## config.mk

```make
export PLATFORM = ihp-sg13g2
export DESIGN_NAME = spm_seq_ctrl
export DESIGN_NICKNAME = d
export VERILOG_FILES = /design/src/rtl/spm_seq_pkg.sv /design/src/rtl/spm_seq_shift.sv /design/src/rtl/spm_seq_ctrl.sv
export SDC_FILE = /design/constraint.sdc
export NUM_CORES = 1
export LEC_CHECK = 0
export BUFFER_PORTS_ARGS = -buffer_cell sg13g2_buf_4
export CAP_MARGIN = 20
export CORE_MARGIN = 22
export CORE_UTILIZATION = 59
export DETAILED_ROUTE_END_ITERATION = 10
export GPL_TIMING_DRIVEN = 1
export PLACE_DENSITY = 0.87
export SKIP_LAST_GASP = 1
export SYNTH_ARGS = -nofsm -noshare
export SYNTH_HDL_FRONTEND = slang
export SYNTH_SLANG_ARGS = --single-unit
```

## constraint.sdc

```tcl
create_clock -name clk -period 2.6 [get_ports clk]
set_input_delay 0.13 -clock clk [delete_from_list [all_inputs] [get_ports clk]]
set_output_delay 0.13 -clock clk [all_outputs]
set_load 0.02 [all_outputs]
```

## src/rtl/spm_seq_pkg.sv

```systemverilog
// Shared types and sizing helpers for the serial-parallel multiplier sequencer.
package spm_seq_pkg;

  localparam int DEF_WIDTH   = 8;
  localparam int DEF_SPM_LAT = 1;

  typedef logic [1:0] state_t;

  localparam state_t ST_IDLE  = 2'd0;
  localparam state_t ST_CLEAR = 2'd1;
  localparam state_t ST_RUN   = 2'd2;
  localparam state_t ST_DONE  = 2'd3;

  // Counter must hold the full run length without wrapping.
  function automatic int cnt_w(input int width, input int lat);
    return $clog2(2 * width + lat + 1);
  endfunction

endpackage

```

## src/rtl/spm_seq_shift.sv

```systemverilog
// Right-shift register with parallel load; shifts in either sin or its own MSB.
module spm_seq_shift #(
  parameter int W = 8
) (
  input  logic         clk,
  input  logic         rst,
  input  logic         load,
  input  logic [W-1:0] load_val,
  input  logic         shift,
  input  logic         sin,
  input  logic         sign_fill,
  output logic [W-1:0] q,
  output logic         sout
);

  logic [W-1:0] q_q, q_d;
  logic         fill;

  always_comb begin
    fill = sign_fill ? q_q[W-1] : sin;
    q_d  = q_q;
    if (load) begin
      q_d = load_val;
    end else if (shift) begin
      q_d = {fill, q_q[W-1:1]};
    end
  end

  always_ff @(posedge clk or posedge rst) begin
    if (rst) begin
      q_q <= '0;
    end else begin
      q_q <= q_d;
    end
  end

  assign q    = q_q;
  assign sout = q_q[0];

endmodule

```

## src/rtl/spm_seq_ctrl.sv

```systemverilog
// Sequencer for the spm array: clear, stream the multiplier serially, collect the product.
//   state | meaning
//   IDLE  | waiting for an operand pair
//   CLEAR | one-cycle synchronous clear of the array
//   RUN   | streaming multiplier bits, capturing product bits
//   DONE  | product presented until the consumer takes it
module spm_seq_ctrl
  import spm_seq_pkg::*;
#(
  parameter int WIDTH   = DEF_WIDTH,
  parameter bit SIGNED  = 1'b1,
  parameter int SPM_LAT = DEF_SPM_LAT
) (
  input  logic               clk,
  input  logic               rst,
  input  logic               in_valid,
  output logic               in_ready,
  input  logic [WIDTH-1:0]   in_mc,
  input  logic [WIDTH-1:0]   in_mp,
  output logic               out_valid,
  input  logic               out_ready,
  output logic [2*WIDTH-1:0] out_prod,
  output logic [WIDTH-1:0]   spm_x,
  output logic               spm_y,
  output logic               spm_clr,
  input  logic               spm_p,
  output logic               busy
);

  localparam int CW = cnt_w(WIDTH, SPM_LAT);
  localparam logic [CW-1:0] RUN_LAST = CW'(2 * WIDTH + SPM_LAT - 1);
  localparam logic [CW-1:0] LAT_C    = CW'(SPM_LAT);

  state_t             state_q, state_d;
  logic [CW-1:0]      cnt_q, cnt_d;
  logic [WIDTH-1:0]   x_q, x_d;
  logic               spm_y_q, spm_y_d;
  logic               mp_load, mp_shift, mp_sout;
  logic               pr_load, pr_shift, pr_sout_unused;
  logic [WIDTH-1:0]   mp_par_unused;
  logic [2*WIDTH-1:0] pr_q;

  always_comb begin
    state_d  = state_q;
    cnt_d    = cnt_q;
    x_d      = x_q;
    mp_load  = 1'b0;
    mp_shift = 1'b0;
    pr_load  = 1'b0;
    pr_shift = 1'b0;
    case (state_q)
      ST_IDLE: begin
        if (in_valid) begin
          x_d     = in_mc;
          mp_load = 1'b1;
          pr_load = 1'b1;
          state_d = ST_CLEAR;
        end
      end
      ST_CLEAR: begin
        cnt_d    = '0;
        mp_shift = 1'b1;
        state_d  = ST_RUN;
      end
      ST_RUN: begin
        mp_shift = 1'b1;
        cnt_d    = cnt_q + CW'(1);
        // The first SPM_LAT product bits still belong to the cleared array.
        if (cnt_q >= LAT_C) begin
          pr_shift = 1'b1;
        end
        if (cnt_q == RUN_LAST) begin
          state_d = ST_DONE;
        end
      end
      default: begin
        if (out_ready) begin
          state_d = ST_IDLE;
        end
      end
    endcase
    // Bit 0 is registered one cycle ahead so RUN cycle n drives multiplier bit n.
    spm_y_d = (state_d == ST_RUN) ? mp_sout : 1'b0;
  end

  always_ff @(posedge clk or posedge rst) begin
    if (rst) begin
      state_q <= ST_IDLE;
      cnt_q   <= '0;
      x_q     <= '0;
      spm_y_q <= 1'b0;
    end else begin
      state_q <= state_d;
      cnt_q   <= cnt_d;
      x_q     <= x_d;
      spm_y_q <= spm_y_d;
    end
  end

  spm_seq_shift #(.W(WIDTH)) u_mp_ser (
    .clk       (clk),
    .rst       (rst),
    .load      (mp_load),
    .load_val  (in_mp),
    .shift     (mp_shift),
    .sin       (1'b0),
    .sign_fill (SIGNED),
    .q         (mp_par_unused),
    .sout      (mp_sout)
  );

  spm_seq_shift #(.W(2 * WIDTH)) u_prod_des (
    .clk       (clk),
    .rst       (rst),
    .load      (pr_load),
    .load_val  ('0),
    .shift     (pr_shift),
    .sin       (spm_p),
    .sign_fill (1'b0),
    .q         (pr_q),
    .sout      (pr_sout_unused)
  );

  assign in_ready  = (state_q == ST_IDLE);
  assign out_valid = (state_q == ST_DONE);
  assign busy      = (state_q != ST_IDLE);
  assign spm_clr   = (state_q == ST_CLEAR);
  assign spm_x     = x_q;
  assign spm_y     = spm_y_q;
  assign out_prod  = pr_q;

endmodule

```

Word-level counts from Yosys, hierarchy flattened --
Cells that the tools add are included. Widths: inputs -> output; s select.
Storage, ports and cells: logic and storage cells 36, ROM bits 0, register bits 40, bits in latches 0, memory bits (writable) 0, memories kept 0, input bits 21
Cells by class: reductions and logical operators 7, bitwise operators 0, multiplexer cells 15, order comparisons 1, eq/ne operators 5, shift operators 0, $add $sub $neg 1, div/mod/pow operators 0, multipliers 0
Operators by type and width (number):
- $mux 16 | 2
- $pmux 5 s2 | 1
- $mux 8 | 1
- $reduce_bool 2->1 | 4
- $mux 7 | 1
- $eq 2x2->1 const B | 3
- $mux 1 | 6
- $mux 2 | 3
- $pmux 2 s3 | 1
- $add 5x1->5 const B | 1
- $eq 5x5->1 const B | 1
- $ge 5x1->1 const B | 1
- $eq 2x1->1 const B | 1
- $logic_not 2->1 | 1
- $reduce_and 2->1 | 1
- $reduce_or 2->1 | 1

Depth between registers and ports, before layout --
Gate-level depths: netlist (run 1).
depth after elaboration 5, gate-level depth with buffers 6

By module --
From an unflattened synthesis (run 1), not the netlist that was laid out.
Unflattened totals: cells, all modules 206, area, all modules 3541.7 um^2
By module, submodules not included:
- spm_seq_shift at u_prod_des | sequential area each 783.8 um^2, cells an instance 88, area an instance 1422.5 um^2, instances 1
- spm_seq_ctrl | sequential area each 783.8 um^2, cells an instance 75, area an instance 1408.0 um^2, instances 1
- spm_seq_shift at u_mp_ser | sequential area each 391.9 um^2, cells an instance 43, area an instance 711.2 um^2, instances 1

Worst setup path before layout (run 1) --
OpenSTA, ideal clock, no wires.
path kind register -> register, from register state_q[0], to register u_mp_ser.q_q[7], in the netlist u_mp_ser.q[7], clock period less this slack 1.069 ns, setup time 0.122 ns, path buffers 2, data arrival time 0.947 ns, cell stages (with the launch flop) 7, path slack 1.531 ns, cell sequence dfrbpq_1 buf_2 or2_1 inv_1 and2_1 buf_2 mux2_1
Between the ends: longest elaborated chain between the ends 2
RTL lines:
- start, declared | line spm_seq_ctrl.sv:34 | state_t state_q, state_d;
- start signal, assigned | line spm_seq_ctrl.sv:93 | state_q <= state_d;
- $logic_not 2->1
- via in_ready | line spm_seq_ctrl.sv:17 | output logic in_ready,
- $mux 1 | line spm_seq_ctrl.sv:51 | case (state_q)
- end signal, assigned | line spm_seq_shift.sv:33 | q_q <= q_d;
- end, declared | line spm_seq_shift.sv:16 | logic [W-1:0] q_q, q_d;
The timed path passes the listed nets, and every way through them passes these cells. A chain may end at the register's enable or synchronous reset.

Worst setup path in the final report (run 1) --
from register cnt_q[0], to register u_prod_des.q_q[14], in the netlist u_prod_des.q[14]
Between the ends: longest elaborated chain between the ends 4
RTL lines:
- start, declared | line spm_seq_ctrl.sv:35 | logic [CW-1:0] cnt_q, cnt_d;
- start signal, assigned | line spm_seq_ctrl.sv:94 | cnt_q <= cnt_d;
- $ge 5x1->1 | line spm_seq_ctrl.sv:69 | if (cnt_q >= LAT_C) begin
- $mux 1 | line spm_seq_ctrl.sv:69
- $mux 1 | line spm_seq_ctrl.sv:51
- $reduce_bool 2->1 (no source line)
- end signal, assigned | line spm_seq_shift.sv:33
- end, declared | line spm_seq_shift.sv:16
Every way passes these cells.

==> results of run 1 <==
-- worst min-delay path by stage --
stage / to / slack [ps] / cells past startpoint
2_1_floorplan: state_q[1] / 200 / 1
3_3_place_gp: spm_y / 270 / 1
3_5_place_dp: spm_y / 280 / 1
4_1_cts: state_q[1] / 50 / 2
5_1_grt: state_q[1] / 50 / 2
6_report: state_q[1] / 50 / 2
-- routing by layer --
metal | vias to the layer above | wire length (µm)
Metal5 | - | 0
Metal4 | 0 | 97
Metal3 | 24 | 2700
Metal2 | 838 | 4240
Metal1 | 969 | -
-- cell families (layout without fill, tap and decap cells) --
group,count (synthesis),count (layout)
AOI/OAI and AO/OA,46,46
xor gates and xnor gates,2,2
buffers and inverters,41,109
DFF,40,40
muxes,10,10
and+or+nand+nor,85,85
-- layout make-up --
class / instances / share of cell area (%)
flip-flops and latches: 40 / 41.5
multi-input cells: 143 / 33.6
repair buffers: 79 / 19.7
clock buffers: 9 / 2.77
inverters: 21 / 2.42
-- cells in the final DEF (no fill, tap or decap), drive strengths merged --
master,count
a21o,16
a21oi,4
a221oi,7
and2,4
and4,1
buf,88
dfrbpq,40
inv,21
mux2,10
nand2,5
nand2b,1
nand3,22
nand3b,16
nand4,19
nor2,12
nor2b,2
nor4,1
o21ai,19
or2,1
or4,1
xnor2,1
xor2,1
-- power by group --
group          switching (mW)  internal (mW)  total, mW
logic                   0.504          0.451      0.955
clock network           0.133          0.127      0.260
registers               0.147           1.22       1.36
total                   0.785           1.79       2.58
-- critical path: stages (launching register included) --
cell	delay, ps
dfrbpq_1	240
nor4_2	330
buf_1	220
buf_1	170
buf_1	180
a21o_1	150
nand3_1	70
-- state kept, by name (all words and copies together), names as in the netlist --
register / cells
u_prod_des.q: 16
spm_x: 8
state_q: 2
spm_y: 1
u_mp_ser.q: 8
cnt_q: 5
==> results.txt, run 1 <==
Clk slew on worst S/H paths -> 40 ps
Crit start category -> flip-flop
Worst setup margin -> 1100 ps
Hold_sp -> out_ready
P per Cell Area -> 547 nW/µm²
Cell count after placement -> 283
Final ANT Viol Nets -> 0
Hpwl dp -> 5.48 mm
Max Clock Skew -> 4.65 ps
Die area -> 15700 µm²
Worst EP arrival -> 1600 ps
Synth unique cells -> 26
Synth cell count leaders -> dfrbpq_1 (40), nand3_1 (22), inv_1 (21)
Complex-gate fraction of the synthesized area -> 13.2%
Vias per std cell -> 6.27
Layer with the highest usage -> Metal2
Resized Gates After CTS -> 0
Hold Vio Cnt, Final -> 0
Top cell type's share of synthesized area -> 50.5%
Max clock buf depth -> 2
IO Count -> 50
Inserted Diodes -> 0
FF-to-FF End -> u_prod_des.q[14]
Post-synthesis xor/xnor area fraction -> 0.748%
Post-synthesis cell area -> 3880 µm²
RePlAce Congestion -> 0.500
Post-Syn Instances -> 224
Footprint of the multi-input gates -> 1580 µm²
Avg WL per Cell -> 24.1 µm
CTS Buf Count -> 9
Synth Warn # -> 1
Share of cells above drive strength 1 -> 20.5%
RSZ-0062 raised after global routing -> no
Cts hold-fix bufs -> 0
First-pass GRT wire length -> 11.3 mm
Max_slew headroom -> 86.6%
Simple-gate portion of the synthesized area -> 22.1%
Clk sinks -> 40
Congestion Overflow GR -> 0
Synth top area cells -> dfrbpq_1 (50%), nand4_1 (5.3%), a21o_1 (5.2%)
Post-synthesis mux area share -> 4.67%
Max-fanout violation count -> 0
Worst Path Max Fanout -> 8
Seq/Total Area, Yosys -> 50.5%
Reg2Reg Setup Slack -> 1100 ps
Nets -> 315
Tap Count -> 0
FF+latch area -> 1960 µm²
Synth Area per Inst -> 17.3 µm²
Global-route Metal3 utilization -> 8.94%
MaxCap Viol Count -> 0
Fmax achieved -> 0.667 GHz
DRT iter0 DRCs -> 88
Num rows -> 21
Largest net degree at the start of global routing -> 9
WL final -> 7.04 mm
Setup crit end -> u_prod_des.q[14]
# setup viols final -> 0
Critical path origin -> cnt_q[0]
Reg2Reg Launch Point -> cnt_q[0]
Slew @ Worst Pin -> 336 ps
Syn nets -> 245
Metal4 GRT Util -> 0%
Synth area leader -> dfrbpq_1
Setup TNS -> 0 ps
Filler cells -> 284
Vias -> 1831
Grt Metal2 use -> 18.5%
PortBufs -> 49
DRT Pass-1 Iters -> 4
Initial Utilization -> 60.7%
Clock Latency Late Sink -> 230 ps
CTS tree -> done
Final Instance Count excl. Fillers -> 292
CTS Root Cell -> buf_4
Synthesized flop and latch total -> 40
Layout area overhead -> 21.5%
Initial antenna violation count -> 0
Status -> complete, no violations
Die span in y -> 125 µm
H-tree Lvls -> 3
GRT Total Usage -> 6.56%
Min Tclk post-route -> 1500 ps
Main synth FF type -> dfrbpq_1
Final Power -> 2.58 mW
Worst Path Required -> 2710 ps
Hold WC Path Type -> in -> reg
Largest family of logic cells by synthesized area -> simple AND/OR/NAND/NOR gates
Fin crit share -> 57.6%
Hold Slack -> 53.2 ps
Vias in the first global route -> 1813
Most common cell in the synthesized netlist -> dfrbpq_1
CP Capture Type -> flip-flop
Horiz. Die Dim -> 125 µm
Area after DPL -> 4590 µm²
Post-layout instance area -> 4720 µm²
Cells on worst reg2reg path -> 6
DRC violations left -> 0
Max-slew violation count -> 0
Max IR drop VDD -> 7.73 mV
Post-CTS setup buffer count -> 0
Core Area -> 6400 µm²
Final core utilization -> 73.7%
LEAKAGE -> 141 nW
Post-Place Worst Slack -> 1130 ps
Worst setup path class -> reg -> reg
(Power assumes the default switching activity.)
==> inputs of run 2 (changes only) <==
ABC_AREA = 1   (was default)
CORE_UTILIZATION = 48   (was 59)
PLACE_DENSITY = 0.77   (was 0.87)
clock period = 1.2 ns   (was 2.6 ns; I/O delays follow)
==> results.txt, run 2 <==
Clock Latency Late Sink -> 220 ps (was 230 ps)
Largest net degree at the start of global routing -> 9 (unchanged)
Vias in the first global route -> 1631 (was 1813)
Filler cells -> 367 (was 284)
Min Tclk post-route -> 1030 ps (was 1500 ps)
P per Cell Area -> 1260 nW/µm² (was 547 nW/µm²)
# setup viols final -> 0 (unchanged)
Cell count after placement -> 267 (was 283)
RePlAce Congestion -> 0.524 (was 0.500)
Initial antenna violation count -> 0 (unchanged)
IO Count -> 50 (unchanged)
Clk slew on worst S/H paths -> 40 ps (about the same)
Hpwl dp -> 4.75 mm (was 5.48 mm)
Vias -> 1480 (was 1831)
Worst setup path class -> reg -> reg (unchanged)
Post-Syn Instances -> 208 (was 224)
Avg WL per Cell -> 21.2 µm (was 24.1 µm)
DRT iter0 DRCs -> 38 (was 88)
Max layer used -> Metal4 (unchanged)
Synthesized flop and latch total -> 40 (unchanged)
Post-Place Worst Slack -> 197 ps (was 1130 ps)
Vias per std cell -> 5.36 (was 6.27)
Max Clock Skew -> 2.66 ps (was 4.65 ps)
CP Capture Type -> flip-flop (unchanged)
GRT Total Usage -> 5.38% (was 6.56%)
Synth cell count leaders -> nand2_1 (58), dfrbpq_1 (40), nand3_1 (22) (was dfrbpq_1 (40), nand3_1 (22), inv_1 (21))
Max-slew violation count -> 0 (unchanged)
Max-fanout violation count -> 0 (unchanged)
Layout area overhead -> 27.1% (was 21.5%)
Die span in y -> 128 µm (was 125 µm)
Seq/Total Area, Yosys -> 57.4% (was 50.5%)
LEAKAGE -> 195 nW (was 141 nW)
Max IR drop VDD -> 10.7 mV (was 7.73 mV)
Hold WC Path Type -> in -> reg (unchanged)
Final ANT Viol Nets -> 0 (unchanged)
Slew @ Worst Pin -> 217 ps (was 336 ps)
Hold Slack -> 19.2 ps (was 53.2 ps)
Commonest non-fill, non-tap cells in the layout -> nand2_1 (58), buf_4 (58), dfrbpq_1 (40), nand3_1 (22), nor2b_1 (17) (was buf_4 (58), dfrbpq_1 (40), buf_1 (30), nand3_1 (22), inv_1 (21))
Core Area -> 6990 µm² (was 6400 µm²)
CTS Buf Count -> 9 (unchanged)
DRC violations left -> 0 (unchanged)
Synth Warn # -> 1 (unchanged)
Worst EP arrival -> 1130 ps (was 1600 ps)
Cts hold-fix bufs -> 0 (unchanged)
Num rows -> 22 (was 21)
Max reg flops -> 16 (unchanged)
First-pass GRT wire length -> 9.66 mm (was 11.3 mm)
Worst Path Max Fanout -> 8 (unchanged)
Resized Gates After CTS -> 0 (unchanged)
MaxCap Viol Count -> 0 (unchanged)
Die area -> 16500 µm² (was 15700 µm²)
Synth unique cells -> 19 (was 26)
Post-CTS setup buffer count -> 0 (unchanged)
Clk sinks -> 40 (unchanged)
Post-synthesis cell area -> 3410 µm² (was 3880 µm²)
Final Power -> 5.48 mW (was 2.58 mW)
Footprint of the multi-input gates -> 1320 µm² (was 1580 µm²)
RSZ-0062 raised after global routing -> no (unchanged)
H-tree Lvls -> 3 (unchanged)
Worst Path Required -> 1300 ps (was 2710 ps)
Final Instance Count excl. Fillers -> 276 (was 292)
Most common cell in the synthesized netlist -> nand2_1 (was dfrbpq_1)
Area after DPL -> 4210 µm² (was 4590 µm²)
Synth area leader -> dfrbpq_1 (unchanged)
Final core utilization -> 62.1% (was 73.7%)
Status -> complete, no violations (unchanged)
Inserted Diodes -> 0 (unchanged)
Congestion Overflow GR -> 0 (unchanged)
Post-layout instance area -> 4340 µm² (was 4720 µm²)
Main synth FF type -> dfrbpq_1 (unchanged)
Max clock buf depth -> 2 (unchanged)
Top cell type's share of synthesized area -> 57.4% (was 50.5%)
Syn nets -> 229 (was 245)
DRT Pass-1 Iters -> 4 (unchanged)
CTS tree -> done (unchanged)
Crit start category -> flip-flop (unchanged)
Worst setup margin -> 170 ps (was 1100 ps)
Horiz. Die Dim -> 128 µm (was 125 µm)
PortBufs -> 49 (unchanged)
Share of cells above drive strength 1 -> 26.1% (was 20.5%)
FF+latch area -> 1960 µm² (unchanged)
CTS Root Cell -> buf_4 (unchanged)
Metal3 WL -> 2.92 mm (was 2.70 mm)
Tap Count -> 0 (unchanged)
Synth top area cells -> dfrbpq_1 (57%), nand2_1 (12%), nand3_1 (5.8%) (was dfrbpq_1 (50%), nand4_1 (5.3%), a21o_1 (5.2%))
Synth Area per Inst -> 16.4 µm² (was 17.3 µm²)
Hold Vio Cnt, Final -> 0 (unchanged)
Metal4 WL -> 57 µm (was 97 µm)
Setup TNS -> 0 ps (unchanged)
Max_slew headroom -> 91.3% (was 86.6%)
WL final -> 5.86 mm (was 7.04 mm)
Metal2 wire length -> 2.88 mm (was 4.24 mm)
Fin crit share -> 85.8% (was 57.6%)
Fmax achieved -> 0.971 GHz (was 0.667 GHz)
Initial Utilization -> 48.9% (was 60.7%)
Nets -> 299 (was 315)
-- run 2: changes by cell type in the layout (fill, tap and decap cells not counted), moves of 12 or more --
cell,before,now
buf_1,30,14
o21ai_1,19,5
nor2b_1,2,17
a21o_1,16,1
nand4_1,19,0
nand3b_1,16,0
nand2_1,5,58
nand2b_1,1,13
-- run 2: final timing paths --
path | start | to | slack, ps | depth (start not counted)
max in group asynchronous | rst | spm_y | 700 | 3
hold reg to reg | u_mp_ser.q[0] | spm_y | 280 | 2
setup reg to reg | state_q[1] | u_prod_des.q[12] | 170 | 7
hold / removal | in_mp[7] | u_mp_ser.q[7] | 20 | 3
setup / recovery | state_q[1] | u_prod_des.q[12] | 170 | 7
min in group asynchronous | rst | u_prod_des.q[10] | 220 | 2
-- run 2: power breakdown --
| part | switching, mW | internal [mW] |
|---|---|---|
| Combinational | 1.09 | 0.952 |
| Sequential | 0.250 | 2.65 |
| Clock | 0.268 | 0.274 |
-- run 2: cell type report --
cell class	count	share of cell area (%)
Clock buffer	9	3.01
Inverter	12	1.59
Multi-Input combinational cell	149	30.5
Sequential cell	40	45.2
Timing Repair Buffer	66	19.7
-- run 2: worst max-delay path: stages (launching register included) --
cell and delay [ps]:
dfrbpq_1 260, inv_1 80, nor2_2 130, nand2_2 100, nand2_2 50, buf_1 160
nand2_1 80, nand2_1 50
-- run 2: logic make-up (layout without fill, tap and decap cells) --
logic type / after synthesis / count (layout) / share of synthesized area (%)
AOI/OAI and AO/OA: 8 / 8 / 2.23
muxes: 8 / 8 / 4.25
and+or+nand+nor: 133 / 133 / 32.3
DFF: 40 / 40 / 57.4
buffers and inverters: 19 / 87 / 3.77
-- run 2: metal layers --
| metal | track usage, % | vias to the layer above |
|---|---|---|
| Metal5 | 0 | - |
| Metal4 | 0 | 0 |
| Metal3 | 9.57 | 12 |
| Metal2 | 12.2 | 638 |
| Metal1 | - | 830 |
